==> src/rtl/u_thermo_ramp.sv <==
// u_thermo_ramp
// Moves a binary level toward a commanded target by a fixed step each clock.
// The level is presented both as a binary value and as a thermometer code.
// The level lands exactly on the target, never passing it or wrapping.
// o_done pulses for one cycle in the cycle the target is reached.
//
// Optional feature, selected by the macro THERMO_RETARGET_EN:
//   defined   - o_ready stays high in every state. A command accepted
//               mid-ramp replaces the target and step. The direction is
//               re-evaluated from the current level. The abandoned target
//               produces no o_done.
//   undefined - o_ready is low while ramping, and i_valid is ignored there.
module u_thermo_ramp #(
    parameter int BW = 6
) (
    input  logic                i_clk,
    input  logic                i_rstn,
    input  logic                i_valid,
    output logic                o_ready,
    input  logic [BW-1:0]       i_in,
    input  logic [BW-1:0]       i_step,
    output logic [(2**BW)-1:0]  o_out,
    output logic [BW-1:0]       o_level,
    output logic                o_done
);

    // Thermometer width. Levels run 0..TW-1, so the top bit is never set.
    localparam int TW = 2 ** BW;
    // Internal arithmetic width. It has one spare bit, so differences and
    // sums of levels and steps never overflow.
    localparam int LW = BW + 1;

    typedef enum logic [1:0] {
        IDLE      = 2'd0,
        RAMP_UP   = 2'd1,
        RAMP_DOWN = 2'd2
    } state_t;

    state_t        state_q, state_d;
    logic [BW-1:0] level_q, level_d;
    logic [BW-1:0] tgt_q,   tgt_d;
    logic [BW-1:0] step_q,  step_d;
    logic [TW-1:0] out_q,   out_d;
    logic          done_q,  done_d;
    logic          ready_q, ready_d;

    logic          accept;
    logic          move;
    logic [LW-1:0] lvl_w;
    logic [LW-1:0] tgt_w;
    logic [LW-1:0] next_w;

    // A zero step would stall the ramp forever, so it is promoted to one.
    function automatic logic [BW-1:0] norm_step(input logic [BW-1:0] s);
        return (s == '0) ? BW'(1) : s;
    endfunction

    // Smaller of two widened operands.
    function automatic logic [LW-1:0] min_w(input logic [LW-1:0] a,
                                            input logic [LW-1:0] b);
        return (a < b) ? a : b;
    endfunction

    // One ramp step toward the target.
    // The step is clamped to the remaining distance, so the level never
    // passes the target. An equal target returns the level unchanged.
    function automatic logic [LW-1:0] move_toward(input logic [LW-1:0] lvl,
                                                  input logic [LW-1:0] tgt,
                                                  input logic [LW-1:0] stp);
        logic [LW-1:0] res;
        if (tgt > lvl) begin
            res = lvl + min_w(stp, tgt - lvl);
        end else begin
            res = lvl - min_w(stp, lvl - tgt);
        end
        return res;
    endfunction

    // Thermometer code: the low 'lvl' bits set, all others clear.
    function automatic logic [TW-1:0] thermo(input logic [BW-1:0] lvl);
        return ~({TW{1'b1}} << lvl);
    endfunction

    // A command is taken when the source offers it and the block is ready.
    assign accept = i_valid & ready_q;

    // Latch the target and the normalised step whenever a command is accepted.
    always_comb begin
        tgt_d  = tgt_q;
        step_d = step_q;
        if (accept) begin
            tgt_d  = i_in;
            step_d = norm_step(i_step);
        end
    end

    // Next state, level, done pulse, thermometer image and ready flag.
    always_comb begin
        state_d = state_q;
        level_d = level_q;
        done_d  = 1'b0;
        move    = 1'b0;

        case (state_q)
            // The level only moves once a command arrives. The step is
            // applied on the accepting edge, so the first change shows in
            // the very next cycle.
            IDLE:      move = accept;
            // While ramping, the level steps every cycle toward the target
            // in tgt_d. With retargeting, a fresh command has already
            // replaced that target here.
            RAMP_UP,
            RAMP_DOWN: move = 1'b1;
            default: begin
                move    = 1'b0;
                state_d = IDLE;
            end
        endcase

        lvl_w  = {1'b0, level_q};
        tgt_w  = {1'b0, tgt_d};
        next_w = move_toward(lvl_w, tgt_w, {1'b0, step_d});

        if (move) begin
            level_d = next_w[BW-1:0];
            if (next_w == tgt_w) begin
                // Target reached, either by this step or because the
                // command matched the current level.
                state_d = IDLE;
                done_d  = 1'b1;
            end else if (tgt_w > lvl_w) begin
                state_d = RAMP_UP;
            end else begin
                state_d = RAMP_DOWN;
            end
        end

        // Both output images come from the same next level, so they
        // always agree.
        out_d = thermo(level_d);

`ifdef THERMO_RETARGET_EN
        ready_d = 1'b1;
`else
        ready_d = (state_d == IDLE);
`endif
    end

    // Register all state and outputs. Reset aborts any ramp at once,
    // with no done pulse.
    always_ff @(posedge i_clk or negedge i_rstn) begin
        if (!i_rstn) begin
            state_q <= IDLE;
            level_q <= '0;
            tgt_q   <= '0;
            step_q  <= BW'(1);
            out_q   <= '0;
            done_q  <= 1'b0;
            ready_q <= 1'b1;
        end else begin
            state_q <= state_d;
            level_q <= level_d;
            tgt_q   <= tgt_d;
            step_q  <= step_d;
            out_q   <= out_d;
            done_q  <= done_d;
            ready_q <= ready_d;
        end
    end

    assign o_out   = out_q;
    assign o_level = level_q;
    assign o_done  = done_q;
    assign o_ready = ready_q;

endmodule

==> config.mk <==
export PLATFORM = ihp-sg13g2
export DESIGN_NAME = u_thermo_ramp
export DESIGN_NICKNAME = d
export VERILOG_FILES = /design/src/rtl/u_thermo_ramp.sv
export SDC_FILE = /design/constraint.sdc
export NUM_CORES = 1
export LEC_CHECK = 0
export ABC_AREA = 1
export BUFFER_PORTS_ARGS = -buffer_cell sg13g2_buf_2
export CAP_MARGIN = 15
export CORE_MARGIN = 20
export CORE_UTILIZATION = 55
export DETAILED_ROUTE_END_ITERATION = 10
export PLACE_DENSITY_LB_ADDON = 0.08
export SYNTH_ARGS = -nofsm -noshare
export SYNTH_HDL_FRONTEND = slang
export SYNTH_SLANG_ARGS = --single-unit
export TNS_END_PERCENT = 50
==> constraint.sdc <==
create_clock -name i_clk -period 3.95 [get_ports i_clk]
set_clock_uncertainty 0.15 [all_clocks]
set_input_delay 0.5925 -clock i_clk [delete_from_list [all_inputs] [get_ports i_clk]]
set_output_delay 0.5925 -clock i_clk [all_outputs]
set_load 0.02 [all_outputs]
==> ihp-sg13g2_excerpts/config.mk <==
# Excerpt of ihp-sg13g2/config.mk
# A value set with ?= is a default, which the design's own settings replace.
export DONT_USE_CELLS += \
sg13g2_lgcp_1 \
sg13g2_sighold \
sg13g2_slgcp_1 \
sg13g2_dfrbp_2
export IO_PLACER_V ?= Metal2
export IO_PLACER_H ?= Metal3
export MIN_ROUTING_LAYER    ?= Metal2
export MAX_ROUTING_LAYER    ?= Metal5
==> ihp-sg13g2_excerpts/tech.lef <==
# Excerpt of ihp-sg13g2/lef/sg13g2_tech.lef
LAYER Metal2
  TYPE ROUTING ;
  DIRECTION VERTICAL ;
  PITCH 0.48 ;
  WIDTH 0.20 ;
END Metal2
LAYER Metal3
  TYPE ROUTING ;
  DIRECTION HORIZONTAL ;
  PITCH 0.42 ;
  WIDTH 0.20 ;
END Metal3
LAYER Metal4
  TYPE ROUTING ;
  DIRECTION VERTICAL ;
  PITCH 0.48 ;
  WIDTH 0.20 ;
END Metal4
LAYER Metal5
  TYPE ROUTING ;
  DIRECTION HORIZONTAL ;
  PITCH 0.42 ;
  WIDTH 0.20 ;
END Metal5
# Excerpt of ihp-sg13g2/lef/sg13g2_stdcell.lef
SITE CoreSite
  CLASS CORE ;
  SIZE 0.48 BY 3.78 ;
END CoreSite
==> ihp-sg13g2_excerpts/setRC.tcl <==
# Excerpt of ihp-sg13g2/setRC.tcl
# Resistance in kohm and capacitance in pF, per um of wire. Final timing uses extracted values instead.
set_layer_rc -layer Metal2 -resistance 2.53519E-03 -capacitance 1.69121E-04
set_layer_rc -layer Metal3 -resistance 1.54329E-03 -capacitance 1.82832E-04
set_layer_rc -layer Metal4 -resistance 6.31424E-04 -capacitance 1.66454E-04
set_layer_rc -layer Metal5 -resistance 6.84051E-04 -capacitance 8.57431E-05
set_wire_rc -signal -resistance 2.07259E-03 -capacitance 1.73072E-04
set_wire_rc -clock -resistance 2.48603E-03 -capacitance 1.44812E-04
==> ihp-sg13g2_excerpts/cells.lib <==
/* An excerpt, not the whole library; the values are those that the flow read. It holds, for a
   selection of cell families, the type with the most total area after synthesis of the first run.
   Some cells of the worst setup path after layout of the first run are included. Some of that
   path's arcs have their delay table, with only the index points near the path's slews and loads.
   Of an arc's conditions, only those that set its delay on the path are kept. The other tables are
   samples, cut to their first index points. Everything else is left out. */
/* ihp-sg13g2/lib/sg13g2_stdcell_typ_1p20V_25C.lib */
library (sg13g2_stdcell_typ_1p20V_25C) {
  delay_model : table_lookup;
  capacitive_load_unit (1,pf);
  leakage_power_unit : "1pW";
  time_unit : "1ns";
  voltage_unit : "1V";
  nom_temperature : 25;
  nom_voltage : 1.2;
  operating_conditions (sg13g2_stdcell_typ_1p20V_25C) {
    process : 1;
    temperature : 25;
    voltage : 1.2;
  }
  lu_table_template (TIMING_DELAY_7x7ds1) {
    variable_1 : input_net_transition;
    variable_2 : total_output_net_capacitance;
  }
  power_lut_template (passive_POWER_7x1ds1) {
    variable_1 : input_transition_time;
  }
  cell (sg13g2_a21oi_1) {
    area : 9.072;
    pin (Y) {
      direction : "output";
      function : "!((A1*A2)+B1)";
      timing () {
        related_pin : "B1";
        timing_sense : negative_unate;
        timing_type : combinational;
        when : "(A1 * !A2)";
        cell_fall (TIMING_DELAY_7x7ds1) {
          index_1 ("0.0966, 0.174, 0.3294");
          index_2 ("0.001, 0.0234, 0.039");
          values ( \
            "0.0440485, 0.120523, 0.158282", \
            "0.0556424, 0.155019, 0.199287", \
            "0.0705636, 0.206756, 0.263456" \
          );
        }
      }
    }
    pin (A1) {
      direction : "input";
      capacitance : 0.00301392;
    }
    pin (A2) {
      direction : "input";
      capacitance : 0.00304949;
    }
    pin (B1) {
      direction : "input";
      capacitance : 0.00287829;
    }
  }
  cell (sg13g2_buf_1) {
    area : 7.2576;
    pin (X) {
      direction : "output";
      function : "A";
      timing () {
        related_pin : "A";
        timing_sense : positive_unate;
        timing_type : combinational;
        cell_rise (TIMING_DELAY_7x7ds1) {
          index_1 ("0.0186, 0.0966");
          index_2 ("0.0234, 0.039");
          values ( \
            "0.115315, 0.158891", \
            "0.149228, 0.192875" \
          );
        }
      }
    }
    pin (A) {
      direction : "input";
      capacitance : 0.00226339;
    }
  }
  cell (sg13g2_dfrbpq_1) {
    area : 48.9888;
    cell_leakage_power : 510.516;
    pin (Q) {
      direction : "output";
      function : "IQ";
    }
    pin (CLK) {
      direction : "input";
      capacitance : 0.00276968;
      internal_power () {
        rise_power (passive_POWER_7x1ds1) {
          index_1 ("0.0186, 0.0966");
          values ( \
            "0.0110468, 0.0106605" \
          );
        }
      }
    }
    pin (D) {
      direction : "input";
      capacitance : 0.00141962;
    }
    pin (RESET_B) {
      direction : "input";
      capacitance : 0.00508666;
    }
    ff (IQ,IQN) {
      clear : "RESET_B'";
      clocked_on : "CLK";
      next_state : "D";
    }
  }
  cell (sg13g2_inv_1) {
    area : 5.4432;
    cell_leakage_power : 63.0032;
    pin (Y) {
      direction : "output";
      function : "!(A)";
    }
    pin (A) {
      direction : "input";
      capacitance : 0.00286745;
    }
  }
  cell (sg13g2_inv_2) {
    area : 7.2576;
    pin (Y) {
      direction : "output";
      function : "!(A)";
      timing () {
        related_pin : "A";
        timing_sense : negative_unate;
        timing_type : combinational;
        cell_rise (TIMING_DELAY_7x7ds1) {
          index_1 ("0.0966, 0.174");
          index_2 ("0.001, 0.0468");
          values ( \
            "0.0336635, 0.126716", \
            "0.0413265, 0.160105" \
          );
        }
      }
    }
    pin (A) {
      direction : "input";
      capacitance : 0.00567488;
    }
  }
  cell (sg13g2_nand2_1) {
    area : 7.2576;
    cell_leakage_power : 81.2456;
    pin (Y) {
      direction : "output";
      function : "!(A*B)";
    }
    pin (A) {
      direction : "input";
      capacitance : 0.00288593;
    }
    pin (B) {
      direction : "input";
      capacitance : 0.00297812;
    }
  }
  cell (sg13g2_nand2b_1) {
    area : 9.072;
    pin (Y) {
      direction : "output";
      function : "!(!A_N*B)";
      timing () {
        related_pin : "A_N";
        timing_sense : positive_unate;
        timing_type : combinational;
        cell_fall (TIMING_DELAY_7x7ds1) {
          index_1 ("0.0966, 0.174, 0.3294");
          index_2 ("0.001, 0.0234");
          values ( \
            "0.0948581, 0.191487", \
            "0.11484, 0.211766", \
            "0.142651, 0.240671" \
          );
        }
      }
    }
    pin (A_N) {
      direction : "input";
      capacitance : 0.00224218;
    }
    pin (B) {
      direction : "input";
      capacitance : 0.00302537;
    }
  }
  cell (sg13g2_nor2_1) {
    area : 7.2576;
    cell_leakage_power : 82.9235;
    pin (Y) {
      direction : "output";
      function : "!(A+B)";
    }
    pin (A) {
      direction : "input";
      capacitance : 0.00304068;
    }
    pin (B) {
      direction : "input";
      capacitance : 0.00291906;
    }
  }
  cell (sg13g2_nor2b_1) {
    area : 9.072;
    pin (Y) {
      direction : "output";
      function : "!(A+!B_N)";
      timing () {
        related_pin : "A";
        timing_sense : negative_unate;
        timing_type : combinational;
        cell_rise (TIMING_DELAY_7x7ds1) {
          index_1 ("0.0186, 0.0966");
          index_2 ("0.001, 0.0234");
          values ( \
            "0.035322, 0.168088", \
            "0.0582541, 0.20336" \
          );
        }
      }
    }
    pin (A) {
      direction : "input";
      capacitance : 0.00292348;
    }
    pin (B_N) {
      direction : "input";
      capacitance : 0.00226593;
    }
  }
  cell (sg13g2_o21ai_1) {
    area : 9.072;
    pin (Y) {
      direction : "output";
      function : "!((A1+A2)*B1)";
      timing () {
        related_pin : "A2";
        timing_sense : negative_unate;
        timing_type : combinational;
        cell_fall (TIMING_DELAY_7x7ds1) {
          index_1 ("0.0186, 0.0966");
          index_2 ("0.001, 0.0234, 0.039");
          values ( \
            "0.0393224, 0.133673, 0.19786", \
            "0.0625656, 0.168741, 0.233757" \
          );
        }
      }
    }
    pin (A1) {
      direction : "input";
      capacitance : 0.00337155;
    }
    pin (A2) {
      direction : "input";
      capacitance : 0.0033406;
    }
    pin (B1) {
      direction : "input";
      capacitance : 0.00320963;
    }
  }
  cell (sg13g2_xnor2_1) {
    area : 14.5152;
    pin (Y) {
      direction : "output";
      function : "!(A^B)";
      timing () {
        related_pin : "B";
        timing_sense : positive_unate;
        timing_type : combinational;
        when : "A";
        cell_fall (TIMING_DELAY_7x7ds1) {
          index_1 ("0.0186, 0.0966, 0.174");
          index_2 ("0.001, 0.0234, 0.039");
          values ( \
            "0.0719399, 0.16319, 0.226812", \
            "0.103958, 0.197621, 0.261463", \
            "0.124748, 0.219568, 0.283388" \
          );
        }
      }
    }
    pin (A) {
      direction : "input";
      capacitance : 0.00562179;
    }
    pin (B) {
      direction : "input";
      capacitance : 0.00508831;
    }
  }
}
Use of the excerpt's cells after synthesis of the first run
Instances and area: dfrbpq_1 (count 84, area of all instances 4115.1 um^2); nand2_1 (count 113, area of all instances 820.1 um^2); nor2_1 (count 49, area of all instances 355.6 um^2); inv_1 (count 59, area of all instances 321.1 um^2); o21ai_1 (count 35, area of all instances 317.5 um^2); a21oi_1 (count 24, area of all instances 217.7 um^2); xnor2_1 (count 12, area of all instances 174.2 um^2); nand2b_1 (count 11, area of all instances 99.8 um^2); nor2b_1 (count 7, area of all instances 63.5 um^2); buf_1 (count 5, area of all instances 36.3 um^2); inv_2 (count 3, area of all instances 21.8 um^2); types not in the excerpt (16) (count 117, area of all instances 1299.1 um^2); all cells (count 519, area of all instances 7841.8 um^2).

Worst setup path after layout of the first run, arc by arc
Extracted parasitics: loads include the wires, and delays are computed at the effective capacitance, not at the whole load.

Kind: input to register. Arrival at the input port: 0.5925 ns.

Arcs: buf_2 (arc A to X, edge in and out rise to rise, input wire delay 0.0000 ns, input transition 0.0001 ns, fanout 3, output load 0.0144 pF, arc delay 0.0675 ns); nand2_2 (arc B to Y, edge in and out rise to fall, input wire delay 0.0001 ns, input transition 0.0389 ns, fanout 4, output load 0.0203 pF, arc delay 0.0830 ns); buf_8 (arc A to X, edge in and out fall to fall, input wire delay 0.0003 ns, input transition 0.0711 ns, fanout 7, output load 0.0414 pF, arc delay 0.1021 ns); buf_8 (arc A to X, edge in and out fall to fall, input wire delay 0.0011 ns, input transition 0.0315 ns, fanout 8, output load 0.0315 pF, arc delay 0.0798 ns); nor2_1 (arc B to Y, edge in and out fall to rise, input wire delay 0.0002 ns, input transition 0.0270 ns, fanout 1, output load 0.0074 pF, arc delay 0.0759 ns); nor2b_2 (arc A to Y, edge in and out rise to fall, input wire delay 0.0001 ns, input transition 0.0772 ns, fanout 4, output load 0.0157 pF, arc delay 0.0590 ns); nand2_1 (arc A to Y, edge in and out fall to rise, input wire delay 0.0001 ns, input transition 0.0417 ns, fanout 2, output load 0.0068 pF, arc delay 0.0471 ns); nand2_1 (arc A to Y, edge in and out rise to fall, input wire delay 0.0000 ns, input transition 0.0484 ns, fanout 4, output load 0.0210 pF, arc delay 0.1291 ns); nor2_2 (arc A to Y, edge in and out fall to rise, input wire delay 0.0003 ns, input transition 0.1312 ns, fanout 2, output load 0.0084 pF, arc delay 0.0944 ns); nand3_1 (arc B to Y, edge in and out rise to fall, input wire delay 0.0001 ns, input transition 0.0623 ns, fanout 2, output load 0.0118 pF, arc delay 0.1353 ns); nand2_2 (arc A to Y, edge in and out fall to rise, input wire delay 0.0001 ns, input transition 0.1217 ns, fanout 2, output load 0.0074 pF, arc delay 0.0556 ns); nand2_1 (arc A to Y, edge in and out rise to fall, input wire delay 0.0000 ns, input transition 0.0434 ns, fanout 1, output load 0.0076 pF, arc delay 0.0669 ns); [... 8 more ...]; nand2b_1 (arc A_N to Y, edge in and out fall to fall, input wire delay 0.0002 ns, input transition 0.1658 ns, fanout 2, output load 0.0096 pF, arc delay 0.1496 ns); nor2b_1 (arc A to Y, edge in and out fall to rise, input wire delay 0.0001 ns, input transition 0.0697 ns, fanout 1, output load 0.0061 pF, arc delay 0.0825 ns); xor2_1 (arc B to X, edge in and out rise to rise, input wire delay 0.0000 ns, input transition 0.0747 ns, fanout 1, output load 0.0050 pF, arc delay 0.1206 ns); o21ai_1 (arc A2 to Y, edge in and out rise to fall, input wire delay 0.0000 ns, input transition 0.0733 ns, fanout 1, output load 0.0079 pF, arc delay 0.0874 ns); xnor2_1 (arc B to Y, edge in and out fall to fall, input wire delay 0.0001 ns, input transition 0.0758 ns, fanout 3, output load 0.0152 pF, arc delay 0.1544 ns); inv_1 (arc A to Y, edge in and out fall to rise, input wire delay 0.0002 ns, input transition 0.1064 ns, fanout 2, output load 0.0074 pF, arc delay 0.0667 ns); nand3_1 (arc B to Y, edge in and out rise to fall, input wire delay 0.0000 ns, input transition 0.0522 ns, fanout 2, output load 0.0090 pF, arc delay 0.1141 ns); nand3_1 (arc B to Y, edge in and out fall to rise, input wire delay 0.0001 ns, input transition 0.0986 ns, fanout 1, output load 0.0063 pF, arc delay 0.0764 ns); nand2_2 (arc A to Y, edge in and out rise to fall, input wire delay 0.0000 ns, input transition 0.0669 ns, fanout 5, output load 0.0306 pF, arc delay 0.1137 ns); inv_2 (arc A to Y, edge in and out fall to rise, input wire delay 0.0004 ns, input transition 0.1060 ns, fanout 8, output load 0.0321 pF, arc delay 0.0995 ns); buf_1 (arc A to X, edge in and out rise to rise, input wire delay 0.0002 ns, input transition 0.0874 ns, fanout 8, output load 0.0355 pF, arc delay 0.1786 ns); a21oi_1 (arc B1 to Y, edge in and out rise to fall, input wire delay 0.0005 ns, input transition 0.1501 ns, fanout 1, output load 0.0057 pF, arc delay 0.0713 ns).

Data arrival time: 3.5919 ns. Required time: 4.0046 ns. Slack: 0.4128 ns.

==> flow_metrics.env, run 1 <==
export IMPL_end_kind="flip-flop"
export IMPL_ys_seq_area_share_pct=52.48
export IMPL_worst_setup_path_type="input pin to flip-flop"
export IMPL_critPathMaxFanout=8
export IMPL_final_cells=651
export IMPL_chipWidth_um=159.4
export IMPL_grt_max_degree=17
export IMPL_cts_buffers=17
export IMPL_place_ws_ps=63.20
export IMPL_arrival_ps=3590
export IMPL_yosysMostFrequentCell="nand2_1"
export IMPL_final_setup_worst_slack_ps=412.8
export IMPL_busiest_layer="Metal2"
export IMPL_hold_path_class="flip-flop to flip-flop"
export IMPL_synth_top_cell_by_area="dfrbpq_1"
export IMPL_synth_flop_cell="dfrbpq_1"
export IMPL_dp_hpwl_mm=12.36
export IMPL_clock_root_buffer="buf_4"
export IMPL_use_metal2_pct=19.54
export IMPL_synth_cell_area_sq_um=7842
export IMPL_wire_per_inst_um=23.18
export IMPL_drv_fanout=1
export IMPL_cts_hold_buffers=0
export IMPL_reg2regPathDepth=32
export IMPL_drt_iter0_markers=153
export IMPL_fin_crit_sh_pct=89.55
export IMPL_rows=30
export IMPL_violations="max-fanout violations"
export IMPL_gp_congestion=0.5425
export IMPL_grt_pass1_wl_mm=23.93
export IMPL_wl_mm=15.09
export IMPL_avgSynthCellArea_sq_um=15.11
export IMPL_fin_util_pct=67.62
export IMPL_dp_cells=622
export IMPL_cp_slowest_cell="buf_1"
export IMPL_antenna_found_initial=0
export IMPL_dr_total_vias=3527
export IMPL_path_clk_slew_ps=30
export IMPL_worstSetupStartpointType="input pin"
export IMPL_portBuffers=85
export IMPL_fmax_ghz=0.2827
export IMPL_syn_inst=519
export IMPL_final_setup_viol_count=0
export IMPL_cts_tree="built"
export IMPL_yosys_area_top_type_share_pct=52.48
export IMPL_tns_ps=0
export IMPL_nets=656
export IMPL_crit_required_ps=4000
export IMPL_track_usage_pct=8.225
export IMPL_fill_cells=678
export IMPL_cts_setup_buffers=0
export IMPL_rsz0062_at_grt="no"
export IMPL_die_y_um=159.4
export IMPL_ys_top_cells_by_count="nand2_1 (113), dfrbpq_1 (84), inv_1 (59)"
export IMPL_yosysUniqueCellTypes=27
export IMPL_drive_gt1_share_pct=24.58
export IMPL_via_per_inst=5.418
export IMPL_synth_nets=534
export IMPL_max_stage_delay_ps=180
export IMPL_grt_pass1_vias=3746
export IMPL_num_tap_cells=0
export IMPL_area_delta_synth_final_pct=16.40
export IMPL_fin_crit_ps=3537
export IMPL_post_route_drc_count=0
export IMPL_drt_pass1_iterations=4
export IMPL_slew_violations=0
export IMPL_clock_sinks=84
export IMPL_yosys_warnings=1
export IMPL_start_util_pct=58.09
export IMPL_status="finished, violations left"
export IMPL_cts_resized=0
export IMPL_ys_ff_latch=84
export IMPL_metal4_usage_pct=0
export IMPL_relSlewSlack_pct=84.61
export IMPL_globalRoutemetal3Util_pct=13.96
export IMPL_core_area_sq_um=13500
export IMPL_grt_ovfl_total=0
export IMPL_whs_path_depth=2
export IMPL_synth_area_leaders="dfrbpq_1 (52%), nand2_1 (10%), nand3_1 (5.1%)"
export IMPL_worst_pin_slew_ps=385.8
export IMPL_ant_nets=0
export IMPL_drv_cap=0
export IMPL_insertion_delay_ps=340
export IMPL_h_tree_depth=4
export IMPL_cpMostUsedCell="nand2_2"
export IMPL_num_antenna_cells=0
export IMPL_ios=87
export IMPL_finalHoldViolCount=0
export IMPL_cts_buffer_depth=2
export IMPL_die_area_sq_um=25410
-- layout by cell type, fill, tap and decap left out --
cell type,count
nand2_1,113
buf_2,87
dfrbpq_1,84
inv_1,71
nor2_1,49
nand3_1,44
o21ai_1,35
nand2_2,33
buf_1,30
a21oi_1,24
buf_8,19
xnor2_1,12
nand2b_1,11
nor2_2,8
nor2b_1,7
a21oi_2,5
nor3_1,4
inv_2,3
xor2_1,3
inv_4,2
nor2b_2,1
nand4_1,1
nand2b_2,1
nand3b_1,1
and2_1,1
tielo,1
buf_4,1
-- flip-flops by register name, indices dropped and copies added (netlist names) --
signal,count
o_out,63
o_level,5
state_q,2
o_done,1
tgt_q,6
o_ready,1
step_q,6
-- critical path: cells and delay by family --
kind,cells,cell delay [ps]
simple gates,22,1970
buf+inv,6,600
xor+xnor,2,270
compound gates,2,160
-- worst paths after layout --
path | from | endpoint | slack [ps]
worst max-delay path | i_valid | o_out[36]$_DFF_PN0_ | 410
worst min-delay path | tgt_q[0]$_DFF_PN0_ | tgt_q[0]$_DFF_PN0_ | 180
worst max register to register | o_ready$_DFF_PN1_ | o_out[36]$_DFF_PN0_ | 530
worst min register to register | tgt_q[0]$_DFF_PN0_ | tgt_q[0]$_DFF_PN0_ | 180
max in group asynchronous | i_rstn | step_q[0]$_DFF_PN1_ | 2570
min in group asynchronous | i_rstn | o_out[27]$_DFF_PN0_ | 330
-- logic make-up after synthesis --
family / after synthesis / synth area share, %
AO/OA/AOI/OAI: 64 / 7.751
XOR/XNOR: 15 / 2.776
buffers and inverters: 81 / 7.820
flip-flops: 84 / 52.48
other: 1 / 0.09255
AND/OR/NAND/NOR: 274 / 29.08
-- stage by stage --
stage / instance area, sq um / hold slack [ps]
after global routing: 9128 / 223.2
after global placement: 8671 / 168.8
after detailed placement: 8671 / 171.6
after CTS: 9128 / 183.4
after floorplan: 7842 / 134.9
final: 9128 / 181.6
-- final cells by class --
class | instances | area [sq um] | area share [%]
clock buffers | 17 | 391.9 | 4.293
clock inverters | 12 | 65.32 | 0.7156
inverters | 64 | 364.7 | 3.995
multi-input cells | 353 | 3106 | 34.03
flip-flops and latches | 84 | 4115 | 45.08
tie cells | 1 | 7.258 | 0.07951
repair buffers | 120 | 1078 | 11.81
-- per-layer routing --
metal   vias up  share of wire [%]  wire (um)
Metal3       25                 47       7113
Metal2     1560                 52       7813
Metal1     1942                  -          -
Metal4        0                1.1        166
Metal5        -                  0          0
Power of run 1 is left out: the tool's default activity adds up to more than one toggle a clock period on the data nets, which glitch-free logic cannot reach.
==> inputs of run 2 (changes only) <==
--- a/config.mk
+++ b/config.mk
@@ -5,12 +5,12 @@
 export SDC_FILE = /design/constraint.sdc
 export NUM_CORES = 1
 export LEC_CHECK = 0
-export ABC_AREA = 1
 export BUFFER_PORTS_ARGS = -buffer_cell sg13g2_buf_2
 export CAP_MARGIN = 15
 export CORE_MARGIN = 20
 export CORE_UTILIZATION = 55
 export DETAILED_ROUTE_END_ITERATION = 10
+export GPL_TIMING_DRIVEN = 0
 export PLACE_DENSITY_LB_ADDON = 0.08
 export SYNTH_ARGS = -nofsm -noshare
 export SYNTH_HDL_FRONTEND = slang
==> run 2 against run 1 <==
Against the previous run: the flow finishes with violations (max-fanout violations, negative setup slack); cell count is 24% higher; fmax is 12% lower; hold slack better by 83 ps; highest routed layer is now Metal5.
==> flow_metrics.env, run 2 <==
export IMPL_wl_mm=22.80
export IMPL_ant_nets=0
export IMPL_metal4_usage_pct=0
export IMPL_yosys_warnings=1
export IMPL_finalHoldViolCount=0
export IMPL_crit_required_ps=4000
export IMPL_timing_rr_start="o_ready$_DFF_PN1_"
export IMPL_min_to="tgt_q[0]$_DFF_PN0_"
export IMPL_drv_fanout=1
export IMPL_worstHoldStart="tgt_q[0]$_DFF_PN0_"
export IMPL_mostFrequentLayoutCell="buf_2"
export IMPL_crit_path_start="i_valid"
export IMPL_yosysUniqueCellTypes=42
export IMPL_synth_nets=596
export IMPL_drive_gt1_share_pct=30.48
export IMPL_tns_ps=-404.1
export IMPL_fin_crit_ps=4008
export IMPL_drv_cap=0
export IMPL_post_route_drc_count=0
export IMPL_nets=812
export IMPL_reg2reg_slack_ps=40
export IMPL_fill_cells=732
export IMPL_worst_pin_slew_ps=388.7
export IMPL_portBuffers=84
export IMPL_core_area_sq_um=16170
export IMPL_arrival_ps=4060
export IMPL_relSlewSlack_pct=84.50
export IMPL_globalRoutemetal3Util_pct=16.45
export IMPL_final_cell_mix="buf_2 (113), buf_1 (85), dfrbpq_1 (84)"
export IMPL_wire_per_inst_um=28.26
export IMPL_multiInputGateArea_sq_um=4581
export IMPL_end_kind="flip-flop"
export IMPL_worst_setup_path_type="input pin to flip-flop"
export IMPL_grt_pass1_vias=4895
export IMPL_num_tap_cells=0
export IMPL_critPathMaxFanout=7
export IMPL_synth_flop_cell="dfrbpq_1"
export IMPL_avgSynthCellArea_sq_um=15.94
export IMPL_violations="max-fanout violations, negative setup slack"
export IMPL_drt_iter0_markers=397
export IMPL_grt_pass1_wl_mm=34.12
export IMPL_dp_hpwl_mm=16.63
export IMPL_via_per_inst=6.306
export IMPL_yosys_area_top_type_share_pct=44.43
export IMPL_regArea_sq_um=4115
export IMPL_synth_cell_area_sq_um=9263
export IMPL_ys_ff_latch=84
export IMPL_rsz0062_at_grt="yes"
export IMPL_start_util_pct=57.30
export IMPL_path_clk_slew_ps=40
export IMPL_cts_buffers=17
export IMPL_h_tree_depth=4
export IMPL_grt_ovfl_total=0
export IMPL_insertion_delay_ps=330
export IMPL_syn_inst=581
export IMPL_chipWidth_um=169.8
export IMPL_worst_hold_slack_ps=264.7
export IMPL_cts_tree="built"
export IMPL_clock_sinks=84
export IMPL_slew_violations=0
export IMPL_yosysMostFrequentCell="dfrbpq_1"
export IMPL_ys_top_cells_by_count="dfrbpq_1 (84), nor2_1 (56), nand2_1 (53)"
export IMPL_final_setup_worst_slack_ps=-57.52
export IMPL_synth_area_leaders="dfrbpq_1 (44%), nor2_1 (4.4%), nand2_1 (4.2%)"
export IMPL_reg2regPathDepth=25
export IMPL_largest_reg_flops=63
export IMPL_status="finished, violations left"
export IMPL_clock_root_buffer="buf_4"
export IMPL_use_metal2_pct=26.64
export IMPL_synth_top_cell_by_area="dfrbpq_1"
export IMPL_die_area_sq_um=28820
export IMPL_dr_total_vias=5089
export IMPL_cts_hold_buffers=0
export IMPL_fin_crit_sh_pct=101.5
export IMPL_whs_path_depth=2
export IMPL_drt_pass1_iterations=5
export IMPL_worstSetupStartpointType="input pin"
export IMPL_grt_max_degree=17
export IMPL_fmax_ghz=0.2495
export IMPL_ys_seq_area_share_pct=44.43
export IMPL_area_delta_synth_final_pct=28.91
export IMPL_busiest_layer="Metal2"
export IMPL_num_antenna_cells=0
export IMPL_hold_path_class="flip-flop to flip-flop"
export IMPL_ios=87
export IMPL_final_setup_viol_count=14
export IMPL_gp_congestion=0.5103
export IMPL_die_y_um=169.8
export IMPL_timing_rr_end="o_out[45]$_DFF_PN0_"
export IMPL_rows=33
export IMPL_track_usage_pct=10.47
export IMPL_cts_buffer_depth=2
export IMPL_antenna_found_initial=0
## run 2: changes by cell type in the layout (fill, tap and decap cells not counted), moves of 14 or more
cell | before | now
inv_1 | 71 | 38
a21o_1 | 0 | 19
buf_1 | 30 | 85
nand3_1 | 44 | 19
mux2_1 | 0 | 14
buf_2 | 87 | 113
buf_4 | 1 | 17
nand2_1 | 113 | 49
and2_1 | 1 | 19
nand2_2 | 33 | 6
a221oi_1 | 0 | 18
## run 2: worst max-delay path by stage
stage | to | slack, ps | depth (start not counted)
2_1_floorplan | o_out[29]$_DFF_PN0_ | 230 | 21
3_3_place_gp | o_out[29]$_DFF_PN0_ | -550 | 22
3_5_place_dp | o_out[29]$_DFF_PN0_ | -1410 | 26
4_1_cts | o_out[45]$_DFF_PN0_ | 3 | 26
5_1_grt | o_out[45]$_DFF_PN0_ | -180 | 26
6_report | o_out[45]$_DFF_PN0_ | -60 | 26
## run 2: kinds of logic after synthesis
kind of cell,synth area share (%)
xor+xnor,3.761
other cells,0.07836
flops,44.43
mux,5.524
simple gates,23.37
buf+inv,7.855
compound gates,14.98
## run 2: stage by stage
step	util, %	instances	setup slack (ps)	cell area, sq um
4_1_cts	69.54	776	2.957	11240
6_report	73.86	807	-57.52	11940
2_1_floorplan	-	581	227.1	9263
3_5_place_dp	63.76	704	-1414	10310
5_1_grt	73.86	807	-178.1	11940
3_3_place_gp	62.01	665	-546.9	10020
## run 2: layout make-up
cell class / instances / share of cell area [%]
Sequential cell: 84 / 34.46
Timing Repair Buffer: 201 / 17.23
Clock buffer: 17 / 3.282
Multi-Input combinational cell: 422 / 38.37
Clock inverter: 12 / 0.5470
Inverter: 34 / 1.763
Buffer: 36 / 4.285
Tie cell: 1 / 0.06078
## run 2: timing repair
item	in CTS	in global routing
gates resized for setup	30	72
setup buffers	44	34
pin swaps	27	47
endpoints found under the setup margin	71	67
cloned	0	0
## run 2: worst max-delay path, cell delays in order
cell	delay (ps)
buf_16	50
nor2b_2	200
buf_8	130
buf_16	70
mux2_2	180
a221oi_1	190
o21ai_1	150
buf_2	130
a21o_1	130
a221oi_1	230
buf_4	180
buf_16	80
nand2b_2	90
nor4_2	50
nor4_2	220
mux2_2	260
a21oi_2	80
o21ai_1	80
buf_4	100
a221oi_1	190
xnor2_1	140
buf_2	140
buf_16	90
nand3_1	110
buf_2	120
a21oi_2	70
## run 2: layer usage
layer / vias up / wire [um]
Metal5: - / 33
Metal4: 6 / 1140
Metal3: 198 / 9907
Metal2: 2384 / 11720
Metal1: 2501 / -
Power of run 2 is left out for the same reason.
==> inputs of run 3 (changes only) <==
--- a/config.mk
+++ b/config.mk
@@ -7,12 +7,13 @@
 export LEC_CHECK = 0
 export BUFFER_PORTS_ARGS = -buffer_cell sg13g2_buf_2
 export CAP_MARGIN = 15
+export CORE_ASPECT_RATIO = 0.8
 export CORE_MARGIN = 20
 export CORE_UTILIZATION = 55
 export DETAILED_ROUTE_END_ITERATION = 10
 export GPL_TIMING_DRIVEN = 0
-export PLACE_DENSITY_LB_ADDON = 0.08
+export PLACE_DENSITY = 0.88
 export SYNTH_ARGS = -nofsm -noshare
 export SYNTH_HDL_FRONTEND = slang
 export SYNTH_SLANG_ARGS = --single-unit
-export TNS_END_PERCENT = 50
+export TNS_END_PERCENT = 1
==> run 3 against run 2 <==
Against the previous run: the flow still finishes with violations (max-fanout violations, negative setup slack); via count grew 14%; hold slack better by 6.9 ps; sequential share of layout area fell by 0.70 points; utilization up 3.1 points; critical path type unchanged.
==> flow_metrics.env, run 3 (same netlist as run 2, synthesis figures left out) <==
export IMPL_status="finished, violations left"
export IMPL_violations="max-fanout violations, negative setup slack"
export IMPL_clock_sinks=84
export IMPL_crit_required_ps=3940
export IMPL_ant_nets=0
export IMPL_dp_hpwl_mm=17.57
export IMPL_final_setup_viol_count=67
export IMPL_worstHoldStart="tgt_q[0]$_DFF_PN0_"
export IMPL_fin_crit_ps=4319
export IMPL_cpMostUsedCell="a221oi_1"
export IMPL_fmax_ghz=0.2316
export IMPL_drt_pass1_iterations=5
export IMPL_drive_gt1_share_pct=29.54
export IMPL_wl_metal2_mm=13.09
export IMPL_cp_slowest_cell="a221oi_1"
export IMPL_crit_path_start="i_valid"
export IMPL_die_y_um=156.1
export IMPL_worst_setup_path_type="input pin to flip-flop"
export IMPL_grt_pass1_vias=5228
export IMPL_cts_buffer_depth=2
export IMPL_post_route_drc_count=0
export IMPL_wl_metal4_mm=3.635
export IMPL_num_tap_cells=0
export IMPL_cts_buffers=17
export IMPL_num_antenna_cells=0
export IMPL_placed_area_sq_um=10290
export IMPL_drv_fanout=1
export IMPL_drv_cap=0
export IMPL_final_cells=809
export IMPL_fin_crit_sh_pct=109.3
export IMPL_final_setup_worst_slack_ps=-368.7
export IMPL_track_usage_pct=12.16
export IMPL_portBuffers=84
export IMPL_whs_path_depth=2
export IMPL_die_area_sq_um=28890
export IMPL_mostFrequentLayoutCell="buf_2"
export IMPL_wire_per_inst_um=35.11
export IMPL_route_metal3_wl_mm=11.49
export IMPL_worst_pin_slew_ps=310.7
export IMPL_wl_mm=28.40
export IMPL_min_to="tgt_q[0]$_DFF_PN0_"
export IMPL_chipWidth_um=185.1
export IMPL_cts_tree="built"
export IMPL_drt_iter0_markers=688
export IMPL_reg2reg_slack_ps=-170
export IMPL_final_cell_mix="buf_2 (118), dfrbpq_1 (84), buf_1 (83)"
export IMPL_worstSetupStartpointType="input pin"
export IMPL_finalHoldViolCount=0
export IMPL_end_kind="flip-flop"
export IMPL_grt_ovfl_total=0
export IMPL_timing_rr_end="o_out[40]$_DFF_PN0_"
export IMPL_dp_cells=701
export IMPL_slew_violations=0
export IMPL_rsz0062_at_grt="yes"
export IMPL_max_stage_delay_ps=310
export IMPL_largest_reg_flops=63
export IMPL_nets=814
export IMPL_dr_total_vias=5782
export IMPL_timing_rr_start="o_ready$_DFF_PN1_"
export IMPL_gp_congestion=0.5017
export IMPL_clock_root_buffer="buf_8"
export IMPL_insertion_delay_ps=300
export IMPL_path_clk_slew_ps=30
export IMPL_arrival_ps=4310
export IMPL_antenna_found_initial=0
export IMPL_h_tree_depth=4
export IMPL_area_delta_synth_final_pct=31.60
export IMPL_grt_pass1_wl_mm=39.18
export IMPL_hold_path_class="flip-flop to flip-flop"
export IMPL_critPathMaxFanout=8
export IMPL_rows=29
export IMPL_start_util_pct=58.48
export IMPL_reg2regPathDepth=25
export IMPL_relSlewSlack_pct=87.61
export IMPL_core_area_sq_um=15840
export IMPL_ios=87
export IMPL_grt_max_degree=17
export IMPL_fin_area_sq_um=12190
export IMPL_via_per_inst=7.147
[run 3: changes by cell type in the layout (fill, tap and decap cells not counted), moves of 6 or more]
cell | previous run | this run
buf_8 | 32 | 15
nor2_1 | 41 | 49
a21oi_2 | 16 | 10
a21oi_1 | 26 | 32
buf_16 | 7 | 21
nor2_2 | 18 | 10
[run 3: worst max-delay path by stage]
| stage | endpoint | depth (start not counted) | slack [ps] |
|---|---|---|---|
| after floorplan | o_out[29]$_DFF_PN0_ | 21 | 230 |
| after global placement | o_out[29]$_DFF_PN0_ | 22 | -610 |
| after detailed placement | o_out[30]$_DFF_PN0_ | 26 | -1560 |
| after CTS | o_out[33]$_DFF_PN0_ | 26 | 2 |
| after global routing | o_out[40]$_DFF_PN0_ | 27 | -440 |
| final | o_out[40]$_DFF_PN0_ | 26 | -370 |
[run 3: per-stage QoR]
step	hold WS [ps]	util, %	setup TNS, ps	setup slack [ps]
floorplan	230.4	-	0	227.1
global placement	248.9	63.29	-30960	-605.6
detailed placement	266.3	64.94	-89790	-1559
CTS	268.3	74.62	0	2.077
global route	293.5	76.96	-21530	-441.3
finish	271.7	76.96	-16390	-368.7
[run 3: worst max-delay path, delay by kind of cell]
family | cells | cell delay, ps
AOI/OAI and AO/OA | 8 | 1350
xor gates and xnor gates | 2 | 400
buffers and inverters | 11 | 1080
muxes | 1 | 230
and+or+nand+nor | 4 | 650
[run 3: timing repair]
item / CTS / global route
setup endpoints to repair: 71 / 68
setup buffers: 63 / 22
gates cloned: 0 / 0
hold buffers: 0 / 0
resized for setup: 43 / 41
pin swaps: 37 / 28
[run 3: cell type report]
type | instances | area [sq um]
Buffer | 38 | 522.5
Clock buffer | 17 | 749.3
Clock inverter | 12 | 65.32
Fill cell | 560 | 3649
Inverter | 34 | 206.8
Multi-Input combinational cell | 422 | 4540
Sequential cell | 84 | 4115
Tie cell | 1 | 7.258
Timing Repair Buffer | 201 | 1983
[run 3: routing by layer]
metal,up-vias,track usage [%],share of wire [%]
Metal1,2509,-,-
Metal3,555,18.27,40
Metal4,33,1.325,13
Metal5,-,0,0.65
Metal2,2685,30.69,46
Power of run 3 is left out for the same reason.
